File: config.mk
export PLATFORM = ihp-sg13g2
export DESIGN_NAME = pe_arb_ctrl
export DESIGN_NICKNAME = d
export VERILOG_FILES = /design/src/rtl/pe_arb_pkg.sv /design/src/rtl/pe_arb_pick.sv /design/src/rtl/pe_arb_ctrl.sv
export SDC_FILE = /design/constraint.sdc
export NUM_CORES = 1
export LEC_CHECK = 0
export ABC_CLOCK_PERIOD_IN_PS = 900
export BUFFER_PORTS_ARGS = -buffer_cell sg13g2_buf_2
export CAP_MARGIN = 10
export CELL_PAD_IN_SITES_DETAIL_PLACEMENT = 1
export CELL_PAD_IN_SITES_GLOBAL_PLACEMENT = 1
export CORE_AREA = 35 35 98 101
export CTS_CLUSTER_SIZE = 6
export DETAILED_ROUTE_END_ITERATION = 8
export DIE_AREA = 0 0 133 136
export GPL_ROUTABILITY_DRIVEN = 0
export GPL_TIMING_DRIVEN = 0
export PLACE_DENSITY_LB_ADDON = 0.1
export SETUP_SLACK_MARGIN = 0.2
export SKIP_CTS_REPAIR_TIMING = 1
export SLEW_MARGIN = 10
export SYNTH_ARGS = -nofsm -noshare
export SYNTH_HDL_FRONTEND = slang
export SYNTH_SLANG_ARGS = --single-unit
File: constraint.sdc
create_clock -name clk -period 0.9 [get_ports clk]
set_input_delay 0.135 -clock clk [delete_from_list [all_inputs] [get_ports clk]]
set_output_delay 0.135 -clock clk [all_outputs]
set_load 0.01 [all_outputs]
File: src/rtl/pe_arb_pkg.sv
// Shared types and helpers for the pe_arb_ctrl grant controller.
// Optional round-robin selection is enabled with macro PE_ARB_ROUND_ROBIN_EN.
package pe_arb_pkg;

    localparam int unsigned STATE_W = 2;

    typedef enum logic [STATE_W-1:0] {
        IDLE  = 2'd0,
        GRANT = 2'd1,
        GAP   = 2'd2
    } state_t;

    // Binary index of the set bit in a one-hot vector (up to 8 requesters).
    function automatic logic [2:0] oh2idx(input logic [7:0] oh);
        logic [2:0] idx;
        idx = '0;
        for (int unsigned i = 0; i < 8; i++) begin
            if (oh[i]) idx = 3'(i);
        end
        return idx;
    endfunction

endpackage

File: src/rtl/pe_arb_pick.sv
// Combinational winner selection: searches the unmasked request vector
// downward from a start index with wrap-around; the first set bit wins.
module pe_arb_pick
    import pe_arb_pkg::*;
#(
    parameter int unsigned N   = 3,
    parameter int unsigned IDW = 2
) (
    input  logic [N-1:0]   i_req,
    input  logic [N-1:0]   i_mask,
    input  logic [IDW-1:0] i_start,
    output logic [N-1:0]   o_win,
    output logic [IDW-1:0] o_idx,
    output logic           o_any
);

    logic [N-1:0] w_masked;
    logic [N-1:0] w_win;
    int unsigned  w_best_d;
    int unsigned  w_d;

    assign w_masked = i_req & ~i_mask;

    // Winner is the candidate with the smallest downward distance from i_start.
    always_comb begin
        w_win    = '0;
        w_best_d = N;
        w_d      = 0;
        for (int unsigned i = 0; i < N; i++) begin
            w_d = (int'(i_start) + N - i) % N;
            if (w_masked[i] && (w_d < w_best_d)) begin
                w_best_d = w_d;
                w_win    = '0;
                w_win[i] = 1'b1;
            end
        end
    end

    assign o_win = w_win;
    assign o_idx = IDW'(oh2idx(8'(w_win)));
    assign o_any = |w_masked;

endmodule

File: src/rtl/pe_arb_ctrl.sv
// Grant controller sharing one resource among N requesters: registered
// one-hot grant, bounded hold with preemption and a one-cycle turnaround gap.
// Define PE_ARB_ROUND_ROBIN_EN for rotating selection; default is fixed
// priority with the highest index winning.
module pe_arb_ctrl
    import pe_arb_pkg::*;
#(
    parameter int unsigned N        = 3,
    parameter int unsigned IDW      = 2,
    parameter int unsigned MAX_HOLD = 4,
    parameter int unsigned HCW      = 3
) (
    input  logic           clk,
    input  logic           rst,
    input  logic [N-1:0]   req,
    output logic [N-1:0]   gnt,
    output logic [IDW-1:0] gnt_id,
    output logic           gnt_vld,
    output logic           preempt
);

    state_t         r_state;
    logic [HCW-1:0] r_hold;
    logic [N-1:0]   r_mask;
    logic [N-1:0]   r_gnt;
    logic [IDW-1:0] r_gnt_id;
    logic           r_gnt_vld;
    logic           r_preempt;

    logic [N-1:0]   w_win;
    logic [IDW-1:0] w_idx;
    logic           w_any;
    logic [IDW-1:0] w_start;
    logic           w_owner_req;
    logic           w_others_req;
    logic           w_timeout;

`ifdef PE_ARB_ROUND_ROBIN_EN
    logic [IDW-1:0] r_rr_ptr;
    assign w_start = r_rr_ptr;
`else
    assign w_start = IDW'(N - 1);
`endif

    pe_arb_pick #(
        .N   (N),
        .IDW (IDW)
    ) u_pick (
        .i_req   (req),
        .i_mask  (r_mask),
        .i_start (w_start),
        .o_win   (w_win),
        .o_idx   (w_idx),
        .o_any   (w_any)
    );

    // Owner is tracked by the registered one-hot grant, so no index decode is needed.
    assign w_owner_req  = |(req & r_gnt);
    assign w_others_req = |(req & ~r_gnt);
    assign w_timeout    = (MAX_HOLD != 0) && (r_hold == HCW'(MAX_HOLD));

    // Grant FSM with registered outputs, hold counter and one-shot mask.
    always_ff @(posedge clk) begin
        if (rst) begin
            r_state   <= IDLE;
            r_hold    <= '0;
            r_mask    <= '0;
            r_gnt     <= '0;
            r_gnt_id  <= '0;
            r_gnt_vld <= 1'b0;
            r_preempt <= 1'b0;
        end else begin
            r_preempt <= 1'b0;
            case (r_state)
                IDLE: begin
                    if (w_any) begin
                        r_state   <= GRANT;
                        r_gnt     <= w_win;
                        r_gnt_id  <= w_idx;
                        r_gnt_vld <= 1'b1;
                        r_hold    <= HCW'(1);
                        r_mask    <= '0;
                    end else if (|req) begin
                        r_mask <= '0;
                    end
                end
                GRANT: begin
                    if (!w_owner_req || w_timeout) begin
                        r_state   <= GAP;
                        r_gnt     <= '0;
                        r_gnt_id  <= '0;
                        r_gnt_vld <= 1'b0;
                        r_hold    <= '0;
                        // Release wins over timeout: preempt and mask only for a live owner.
                        if (w_owner_req) begin
                            r_preempt <= 1'b1;
                            r_mask    <= w_others_req ? r_gnt : '0;
                        end else begin
                            r_mask <= '0;
                        end
                    end else if (r_hold != '1) begin
                        r_hold <= r_hold + 1'b1;
                    end
                end
                GAP: begin
                    r_state <= IDLE;
                end
                default: begin
                    r_state <= IDLE;
                end
            endcase
        end
    end

`ifdef PE_ARB_ROUND_ROBIN_EN
    // Rotate the search start to just below the most recent winner.
    always_ff @(posedge clk) begin
        if (rst) begin
            r_rr_ptr <= IDW'(N - 1);
        end else if ((r_state == IDLE) && w_any) begin
            r_rr_ptr <= (w_idx == '0) ? IDW'(N - 1) : (w_idx - 1'b1);
        end
    end
`endif

    assign gnt     = r_gnt;
    assign gnt_id  = r_gnt_id;
    assign gnt_vld = r_gnt_vld;
    assign preempt = r_preempt;

endmodule

==> flow_summary_export.csv, run 1 <==
group,metric,value,unit
pwr,leakagePower,123.3,nW
final_layout,fillCellCount,281,
final_layout,antenna_cells,0,
sta,slew_headroom,0.9102,
global_route,grt_max_degree,9,
sta,setup_violations,11,
setup_path,cp.arrival,1100,ps
route,wl_metal4,58,µm
floorplanning,placeableCoreArea,0.003803,mm²
setup_path,worstSetupPathType,"reg2reg",
route,drtPass1Iterations,4,
pwr,powerDensity,691.6,mW/mm²
setup_path,r2r_start,"gnt_id[0]$_SDFFE_PP0P_",
synthesis,synthCells,83,
pwr,irDropWorstVdd,0.003364,V
setup_path,cp-start-kind,"flop",
floorplanning,start_util,0.3464,
pwr,p_comb_frac,0.170,
pwr,clkPwrFrac,0.151,
clock_tree,root_buffer,"buf_2",
synthesis,netlist_area,0.001317,mm²
sta,slew_violations,0,
route,wire_per_inst,22.49,µm
global_route,grt_pass1_vias,644,
min_path,min-delay-start,"rst",
floorplanning,rows,16,
placed_design,io_buffers,10,
global_route,grt_use_total,0.01998,
final_layout,syn2layout_area_growth,34.43,%
floorplanning,fp.dieArea,0.01809,mm²
floorplanning,ioPinCount,12,
route,antenna_left,0,
final_layout,multiInputGateArea,593.3,µm²
sta,hold_violations,0,
sta,drv_fanout,0,
final_layout,instances_no_fill,131,
status,violations,"setup timing",
sta,rsz0062_at_grt,"yes",
final_layout,drive_gt1_frac,0.2519,
setup_path,startpoint,"gnt_id[0]$_SDFFE_PP0P_",
final_layout,layout_common_cells,"19 x buf_1, 14 x buf_2, 13 x tiehi, 12 x nor2_1, 8 x dfrbpq_1",
route,metal3WireLength,1208,µm
global_route,overflow,0,
floorplanning,die-width,133,µm
clock_tree,h-tree-depth,1,
pwr,seq_power_share,0.679,
clock_tree,cts_buffer_depth,2,
sta,tightest_slew,225.3,ps
clock_tree,clk_pin_slew,80,ps
final_layout,nets,137,
setup_path,required,960,ps
clock_tree,numClockSinks,13,
global_route,antenna_found_initial,0,
sta,timing.final.crit_share,1.160,
flow_run,maxCapViolations,0,
sta,holdWs,97.68,ps
floorplanning,die_y,136,µm
sta,clock_skew,5.504,ps
sta,setup_slack,-143.6,ps
synthesis,yosysWarnings,1,
pwr,p_int,991.6,µW
route,via_count,678,
setup_path,path_max_fanout,5,
setup_path,endpoint_kind,"flop",
final_layout,final_common_cell,"buf_1",
clock_tree,cts_buffers,3,
route,viasPerCell,5.176,
sta,tns,-1282,ps
synthesis,synth_seq_cells,13,
sta,clock.fmax,958.3,MHz
clock_tree,clk_latency,170,ps
floorplanning,n_tap_cell,0,
status,status,"complete, but fails checks",
route,routed_wl,2946,µm
pwr,switchingPower,233.0,µW
final_layout,register_area,645.9,µm²
route,drc,0,
pwr,switching_share,0.1902,
synthesis,avgSynthCellArea,15.87,µm²
synthesis,yosysUniqueCellTypes,26,
route,wl_metal2,1679,µm
placed_design,hpwl,2088,µm
placed_design,placedCellCount,107,
synthesis,synth_seq_area_share,0.4835,
placed_design,dp_slack,-244.5,ps
global_route,grt_first_pass_wirelength,3967,µm
route,drt_iter0_drc,35,
sta,finalCriticalPeriod,1044,ps
min_path,hold_path.class,"in2reg",
clock_tree,cts_tree,"done",
[power by group through the flow]
stage | Combinational (mW) | Sequential [mW] | Clock [mW]
after detailed placement | 0.153 | 0.850 | 0
after CTS | 0.153 | 0.832 | 0.197
after global placement | 0.148 | 0.849 | 0
final | 0.208 | 0.832 | 0.184
after global routing | 0.228 | 0.831 | 0.217
after floorplan | 0.102 | 0.847 | 0
[sequential cells by signal, indices dropped and copies added (netlist names)]
name     cells
r_mask       3
r_hold       3
preempt      1
r_state      2
gnt_id       1
gnt          2
gnt_vld      1
[worst max-delay path, cell delays in order (launching register included)]
cell      delay [ps]
dfrbpq_2         220
inv_2             30
o21ai_1          110
buf_2            130
nand3_1          130
buf_1            100
nand2_2           50
mux2_1           160
[synthesized netlist by cell type]
| cell type | n | area [µm²] |
|---|---|---|
| a221oi_1 | 1 | 14.52 |
| xor2_1 | 1 | 14.52 |
| nand2b_1 | 2 | 18.14 |
| a21oi_1 | 3 | 27.22 |
| buf_1 | 2 | 14.52 |
| nand2_1 | 4 | 29.03 |
| nand2_2 | 1 | 10.89 |
| a21oi_2 | 2 | 29.03 |
| o21ai_1 | 6 | 54.43 |
| nor2b_1 | 4 | 36.29 |
| and3_1 | 1 | 12.70 |
| mux2_1 | 3 | 54.43 |
| nand4_1 | 1 | 10.89 |
| nor4_1 | 4 | 43.55 |
| nor2_1 | 12 | 87.09 |
| inv_2 | 1 | 7.258 |
| a22oi_1 | 1 | 10.85 |
| a21o_1 | 5 | 63.50 |
| inv_4 | 1 | 10.89 |
| tiehi | 1 | 7.258 |
| dfrbpq_1 | 13 | 636.9 |
| buf_4 | 2 | 29.03 |
| nand3_1 | 3 | 27.22 |
| and2_1 | 3 | 27.22 |
| nor3_1 | 2 | 18.14 |
| inv_1 | 4 | 21.77 |
[path summary, 6_finish.rpt]
| check | to | slack (ps) | cells past startpoint |
|---|---|---|---|
| max | r_mask[0]$_SDFFE_PP0P_ | -140 | 7 |
| min | r_hold[0]$_SDFFE_PP0P_ | 100 | 2 |
| max reg2reg | r_mask[0]$_SDFFE_PP0P_ | -140 | 7 |
| min reg2reg | gnt_vld$_SDFFE_PP0P_ | 330 | 1 |
[through the flow]
stage / utilization / cell area [µm²] / power [mW]
after floorplan: - / 1410 / 0.9486
after global placement: 0.3946 / 1501 / 0.9977
after detailed placement: 0.3984 / 1515 / 1.003
after CTS: 0.4070 / 1548 / 1.182
after global routing: 0.4656 / 1771 / 1.276
final: 0.4656 / 1771 / 1.225
[kinds of logic (layout without fill, tap and decap cells)]
logic type             count (synthesis)  after routing  synth area share
AND/OR/NAND/NOR                       37             37            0.2438
flip-flops                            13             13            0.4835
other                                  1             13          0.005510
buffers and inverters                 10             46           0.06336
AO/OA/AOI/OAI                         18             18            0.1515
XOR/XNOR                               1              1           0.01102
multiplexers                           3              3           0.04132
[metal layers]
| layer | vias to the layer above | share of wire | track usage |
|---|---|---|---|
| Metal3 | 11 | 0.41 | 0.03381 |
| Metal2 | 291 | 0.57 | 0.04767 |
| Metal5 | - | 0 | 0 |
| Metal1 | 376 | - | - |
| Metal4 | 0 | 0.020 | 0 |
[layout make-up]
class	instances	area share
clock inverter	1	0.003074
timing repair buffer	32	0.1793
sequential	13	0.3648
multi-input combinational	59	0.3350
buffer	4	0.02459
tie	13	0.05328
inverter	6	0.02459
clock buffer	3	0.01537
Note: power is estimated with default switching activity, not from simulation.
==> inputs of run 2 (changes only) <==
--- a/config.mk
+++ b/config.mk
@@ -17,6 +17,7 @@
 export GPL_ROUTABILITY_DRIVEN = 0
 export GPL_TIMING_DRIVEN = 0
 export PLACE_DENSITY_LB_ADDON = 0.1
+export RECOVER_POWER = 50
 export SETUP_SLACK_MARGIN = 0.2
 export SKIP_CTS_REPAIR_TIMING = 1
 export SLEW_MARGIN = 10
==> run 2 against run 1 <==
  * The run still ends with setup timing unresolved
  * First-iteration DRC count fell by 11%
  * Sequential power about the same
  * Largest cell class unchanged
  * Critical path type unchanged
  * Largest power group unchanged
  * Critical path depth unchanged
  * Non-clock buffer count did not move
==> flow_summary_export.csv, run 2 (synthesized netlist as in run 1, its figures left out) <==
group,metric,value,unit
global_route,overflow,0,
pwr,irDropWorstVdd,0.003192,V
global_route,grt_max_degree,9,
setup_path,required,960,ps
final_layout,syn2layout_area_growth,34.16,%
clock_tree,h-tree-depth,1,
route,routed_wl,2949,µm
floorplanning,die_y,136,µm
clock_tree,cts_tree,"done",
sta,clock.fmax,971.6,MHz
final_layout,utilization,0.4647,
clock_tree,root_buffer,"buf_2",
min_path,hold_path.class,"in2reg",
floorplanning,ioPinCount,12,
floorplanning,die-width,133,µm
global_route,grt_use_total,0.01998,
status,status,"complete, but fails checks",
placed_design,hpwl,2088,µm
sta,clock_skew,5.480,ps
status,violations,"setup timing",
sta,drv_fanout,0,
route,wire_per_inst,22.51,µm
clock_tree,clk_latency,170,ps
global_route,grt_first_pass_wirelength,3967,µm
pwr,leakagePower,123.6,nW
clock_tree,cts_buffer_depth,2,
final_layout,final_common_cell,"buf_1",
final_layout,top_regs,"r_hold (3), r_mask (3)",
sta,finalCriticalPeriod,1029,ps
sta,rsz0062_at_grt,"yes",
final_layout,antenna_cells,0,
pwr,powerDensity,692.1,mW/mm²
route,drt_iter0_drc,31,
route,antenna_left,0,
sta,timing.final.crit_share,1.144,
route,drtPass1Iterations,4,
floorplanning,rows,16,
flow_run,maxCapViolations,0,
floorplanning,start_util,0.3464,
setup_path,cp.arrival,1090,ps
sta,setup_slack,-129.2,ps
final_layout,drive_gt1_frac,0.2366,
floorplanning,n_tap_cell,0,
final_layout,nets,137,
setup_path,path_max_fanout,5,
floorplanning,fp.dieArea,0.01809,mm²
sta,slew_headroom,0.9058,
final_layout,instances_no_fill,131,
clock_tree,clk_pin_slew,80,ps
sta,setup_violations,11,
sta,tightest_slew,236.1,ps
placed_design,io_buffers,10,
route,via_count,691,
setup_path,endpoint_kind,"flop",
clock_tree,cts_buffers,3,
setup_path,cp-start-kind,"flop",
final_layout,fillCellCount,281,
final_layout,layout_common_cells,"21 x buf_1, 13 x tiehi, 12 x nor2_1, 12 x buf_2, 8 x dfrbpq_1",
global_route,antenna_found_initial,0,
final_layout,multiInputGateArea,593.3,µm²
floorplanning,placeableCoreArea,0.003803,mm²
sta,slew_violations,0,
route,viasPerCell,5.275,
clock_tree,numClockSinks,13,
global_route,grt_pass1_vias,644,
placed_design,placedCellCount,107,
final_layout,register_area,645.9,µm²
sta,hold_violations,0,
setup_path,worstSetupPathType,"reg2reg",
route,drc,0,
[run 2: power by group]
group          internal (mW)  switching, mW  total (mW)
clock network         0.0704          0.114       0.185
logic                  0.105          0.102       0.206
registers              0.815         0.0169       0.832
[run 2: worst paths after layout]
path	start	endpoint	slack [ps]	cells after the start
worst max-delay path	gnt_id[0]$_SDFFE_PP0P_	r_mask[0]$_SDFFE_PP0P_	-130	7
worst min register to register	gnt_vld$_SDFFE_PP0P_	gnt_vld$_SDFFE_PP0P_	330	1
worst max register to register	gnt_id[0]$_SDFFE_PP0P_	r_mask[0]$_SDFFE_PP0P_	-130	7
worst min-delay path	rst	r_hold[0]$_SDFFE_PP0P_	100	2
[run 2: layout make-up]
class                      instances  share of cell area
sequential                        13              0.3655
multi-input combinational         59              0.3357
timing repair buffer              32              0.1776
tie                               13             0.05339
buffer                             4             0.02464
inverter                           6             0.02464
clock buffer                       3             0.01540
clock inverter                     1            0.003080
[run 2: through the flow]
stage	total power [mW]	TNS [ps]	instance area [µm²]	setup WS (ps)	hold WS, ps
2_1_floorplan	0.9486	-166.5	1410	-24.00	288.8
3_3_place_gp	0.9977	-2173	1501	-258.0	308.5
3_5_place_dp	1.003	-2072	1515	-244.5	286.8
4_1_cts	1.182	-2170	1548	-255.5	86.89
5_1_grt	1.275	-2123	1767	-220.8	71.16
6_report	1.223	-1164	1767	-129.2	97.30
[run 2: critical path, cell delays in order, from the launching register on]
cell,delay (ps)
dfrbpq_2,220
inv_2,30
o21ai_1,100
buf_2,130
nand3_1,130
buf_1,100
nand2_2,50
mux2_1,160
[run 2: metal layers]
metal	GRT usage	wire (µm)	up-vias
Metal5	0	0	-
Metal2	0.04767	1648	306
Metal4	0	69	0
Metal1	-	-	376
Metal3	0.03381	1231	9
==> inputs of run 3 (changes only) <==
--- a/config.mk
+++ b/config.mk
@@ -5,18 +5,19 @@
 export SDC_FILE = /design/constraint.sdc
 export NUM_CORES = 1
 export LEC_CHECK = 0
+export ABC_AREA = 1
 export ABC_CLOCK_PERIOD_IN_PS = 900
 export BUFFER_PORTS_ARGS = -buffer_cell sg13g2_buf_2
 export CAP_MARGIN = 10
 export CELL_PAD_IN_SITES_DETAIL_PLACEMENT = 1
 export CELL_PAD_IN_SITES_GLOBAL_PLACEMENT = 1
-export CORE_AREA = 35 35 98 101
+export CORE_MARGIN = 35
+export CORE_UTILIZATION = 35
 export CTS_CLUSTER_SIZE = 6
 export DETAILED_ROUTE_END_ITERATION = 8
-export DIE_AREA = 0 0 133 136
 export GPL_ROUTABILITY_DRIVEN = 0
 export GPL_TIMING_DRIVEN = 0
-export PLACE_DENSITY_LB_ADDON = 0.1
+export PLACE_DENSITY = 0.71
 export RECOVER_POWER = 50
 export SETUP_SLACK_MARGIN = 0.2
 export SKIP_CTS_REPAIR_TIMING = 1
==> run 3 against run 2 <==
  * The flow still finishes with violations (setup timing)
  * Fmax increased by 3.7%
  * Flip-flop and latch count stayed put
  * Non-clock buffer count down 14
  * Global-route usage grew 0.13 points
  * Critical endpoint is now gnt_vld$_SDFFE_PP0P_
==> flow_summary_export.csv, run 3 <==
group,metric,value,unit
status,status,"complete, but fails checks",
status,violations,"setup timing",
pwr,total_power,1.403,mW
clock_tree,numClockSinks,13,
floorplanning,die-width,132.7,µm
floorplanning,ioPinCount,12,
global_route,busiest_layer,"Metal2",
setup_path,path_max_fanout,6,
final_layout,top_regs,"r_hold (3), r_mask (3)",
floorplanning,placeableCoreArea,0.003538,mm²
route,metal3WireLength,1217,µm
setup_path,worstSetupPathType,"reg2reg",
setup_path,cp-start-kind,"flop",
synthesis,synth_seq_cells,13,
setup_path,cp.arrival,1050,ps
placed_design,dp_slack,-108.1,ps
floorplanning,fp.dieArea,0.01762,mm²
sta,slew_headroom,0.9090,
sta,clock.fmax,1008,MHz
global_route,grt_max_degree,8,
global_route,grt_use_total,0.02128,
global_route,use_metal3,0.03672,
min_path,hold_path.class,"in2reg",
setup_path,endpoint_kind,"flop",
synthesis,yosys.cell_count.top_type,"nand2_1",
clock_tree,clk_pin_slew,70,ps
sta,finalCriticalPeriod,992.4,ps
final_layout,layout_common_cells,"19 x nand2_1, 14 x inv_1, 13 x buf_1, 13 x tiehi",
sta,slew_violations,0,
final_layout,drive_gt1_frac,0.2681,
route,via_count,670,
synthesis,yosysWarnings,1,
route,wire_per_inst,20.34,µm
synthesis,yosys.area.top_type,"dfrbpq_1",
placed_design,placedCellCount,125,
route,drt_iter0_drc,33,
synthesis,synthCells,102,
clock_tree,h-tree-depth,1,
final_layout,utilization,0.4754,
route,drc,0,
final_layout,final_common_cell,"nand2_1",
route,wl_metal2,1565,µm
synthesis,synth.area.top_cells,"dfrbpq_1 46%, nand2_1 11%, nand2_2 7.9%",
clock_tree,clk_latency,170,ps
global_route,overflow,0,
pwr,powerDensity,834.2,mW/mm²
synthesis,synth_top_area_share,0.4625,
sta,tns,-629.2,ps
global_route,antenna_found_initial,0,
clock_tree,cts_tree,"done",
setup_path,required,960,ps
floorplanning,die_y,132.7,µm
sta,setup_violations,12,
global_route,grt_first_pass_wirelength,4212,µm
sta,rsz0062_at_grt,"yes",
floorplanning,n_tap_cell,0,
final_layout,fillCellCount,277,
final_layout,nets,144,
placed_design,hpwl,2220,µm
clock_tree,root_buffer,"buf_2",
route,routed_wl,2807,µm
sta,holdWs,127.3,ps
sta,setup_slack,-92.44,ps
sta,drv_fanout,0,
synthesis,avgSynthCellArea,13.50,µm²
route,viasPerCell,4.855,
synthesis,yosysUniqueCellTypes,19,
placed_design,dpl_cell_area,0.001577,mm²
flow_run,maxCapViolations,0,
floorplanning,start_util,0.3892,
final_layout,antenna_cells,0,
global_route,gr-usage-metal2,0.04963,
synthesis,synth_seq_area_share,0.4625,
route,drtPass1Iterations,3,
final_layout,syn2layout_area_growth,22.13,%
sta,tightest_slew,228.3,ps
final_layout,instances_no_fill,138,
route,antenna_left,0,
placed_design,io_buffers,11,
synthesis,netlist_area,0.001377,mm²
sta,hold_violations,0,
clock_tree,cts_buffers,3,
global_route,grt_pass1_vias,692,
sta,clock_skew,2.652,ps
clock_tree,cts_buffer_depth,2,
floorplanning,rows,15,
sta,timing.final.crit_share,1.103,
synthesis,ys.flop_type,"dfrbpq_1",
pwr,leakagePower,106.1,nW
pwr,irDropWorstVdd,0.005956,V
synthesis,synth_common_cells,"21 x nand2_1, 13 x dfrbpq_1, 13 x inv_1",
final_layout,final_area,0.001682,mm²
route,wl_metal4,25,µm
global_route,use_metal4,0,
## run 3: cell types whose count changed in the layout (fill, tap and decap cells not counted), moves of 3 or more
cell,before,now
nand3_1,3,6
nor2_1,12,5
nand2_2,2,12
and2_1,3,0
nand2_1,3,19
nor2_2,0,6
nor4_1,4,1
a21o_1,5,0
buf_1,21,13
mux2_1,3,0
buf_8,4,0
inv_2,3,0
inv_1,3,14
## run 3: power breakdown
group	switching, mW	internal [mW]
clock	0.112	0.0703
sequential	0.0362	0.866
combinational	0.187	0.131
## run 3: final cells by class
class                           instances  area [µm²]  share of cell area
Clock inverter                          1       5.443            0.003236
Sequential cell                        13       645.9              0.3840
Inverter                               14       81.65             0.04854
Timing Repair Buffer                   20       161.5             0.09601
Multi-Input combinational cell         72       651.4              0.3873
Clock buffer                            3       27.22             0.01618
Tie cell                               13       94.35             0.05609
Buffer                                  2       14.52            0.008630
## run 3: logic make-up (layout without fill, tap and decap cells)
kind of cell | Yosys count | count (layout) | synth area share
AND/OR/NAND/NOR | 61 | 61 | 0.3887
AO/OA/AOI/OAI | 11 | 11 | 0.07376
flip-flops | 13 | 13 | 0.4625
buffers and inverters | 16 | 40 | 0.06983
other | 1 | 13 | 0.005270
## run 3: final timing paths
path / depth (start not counted) / endpoint / from / slack [ps]
worst max register to register: 7 / gnt_vld$_SDFFE_PP0P_ / gnt[2]$_SDFFE_PP0P_ / -90
worst min register to register: 2 / gnt_vld$_SDFFE_PP0P_ / gnt_vld$_SDFFE_PP0P_ / 310
worst min-delay path: 2 / gnt_vld$_SDFFE_PP0P_ / rst / 130
worst max-delay path: 7 / gnt_vld$_SDFFE_PP0P_ / gnt[2]$_SDFFE_PP0P_ / -90
## run 3: critical path, stage by stage, from the launching register on
cell	delay, ps
dfrbpq_2	230
nand2_2	30
nand3_1	190
nand3_1	120
nand2_2	120
buf_1	100
nand2_2	30
a21oi_1	50
## run 3: layer usage
layer,up-vias,share of wire
Metal5,-,0
Metal1,388,-
Metal3,4,0.43
Metal2,278,0.56
Metal4,0,0.0089
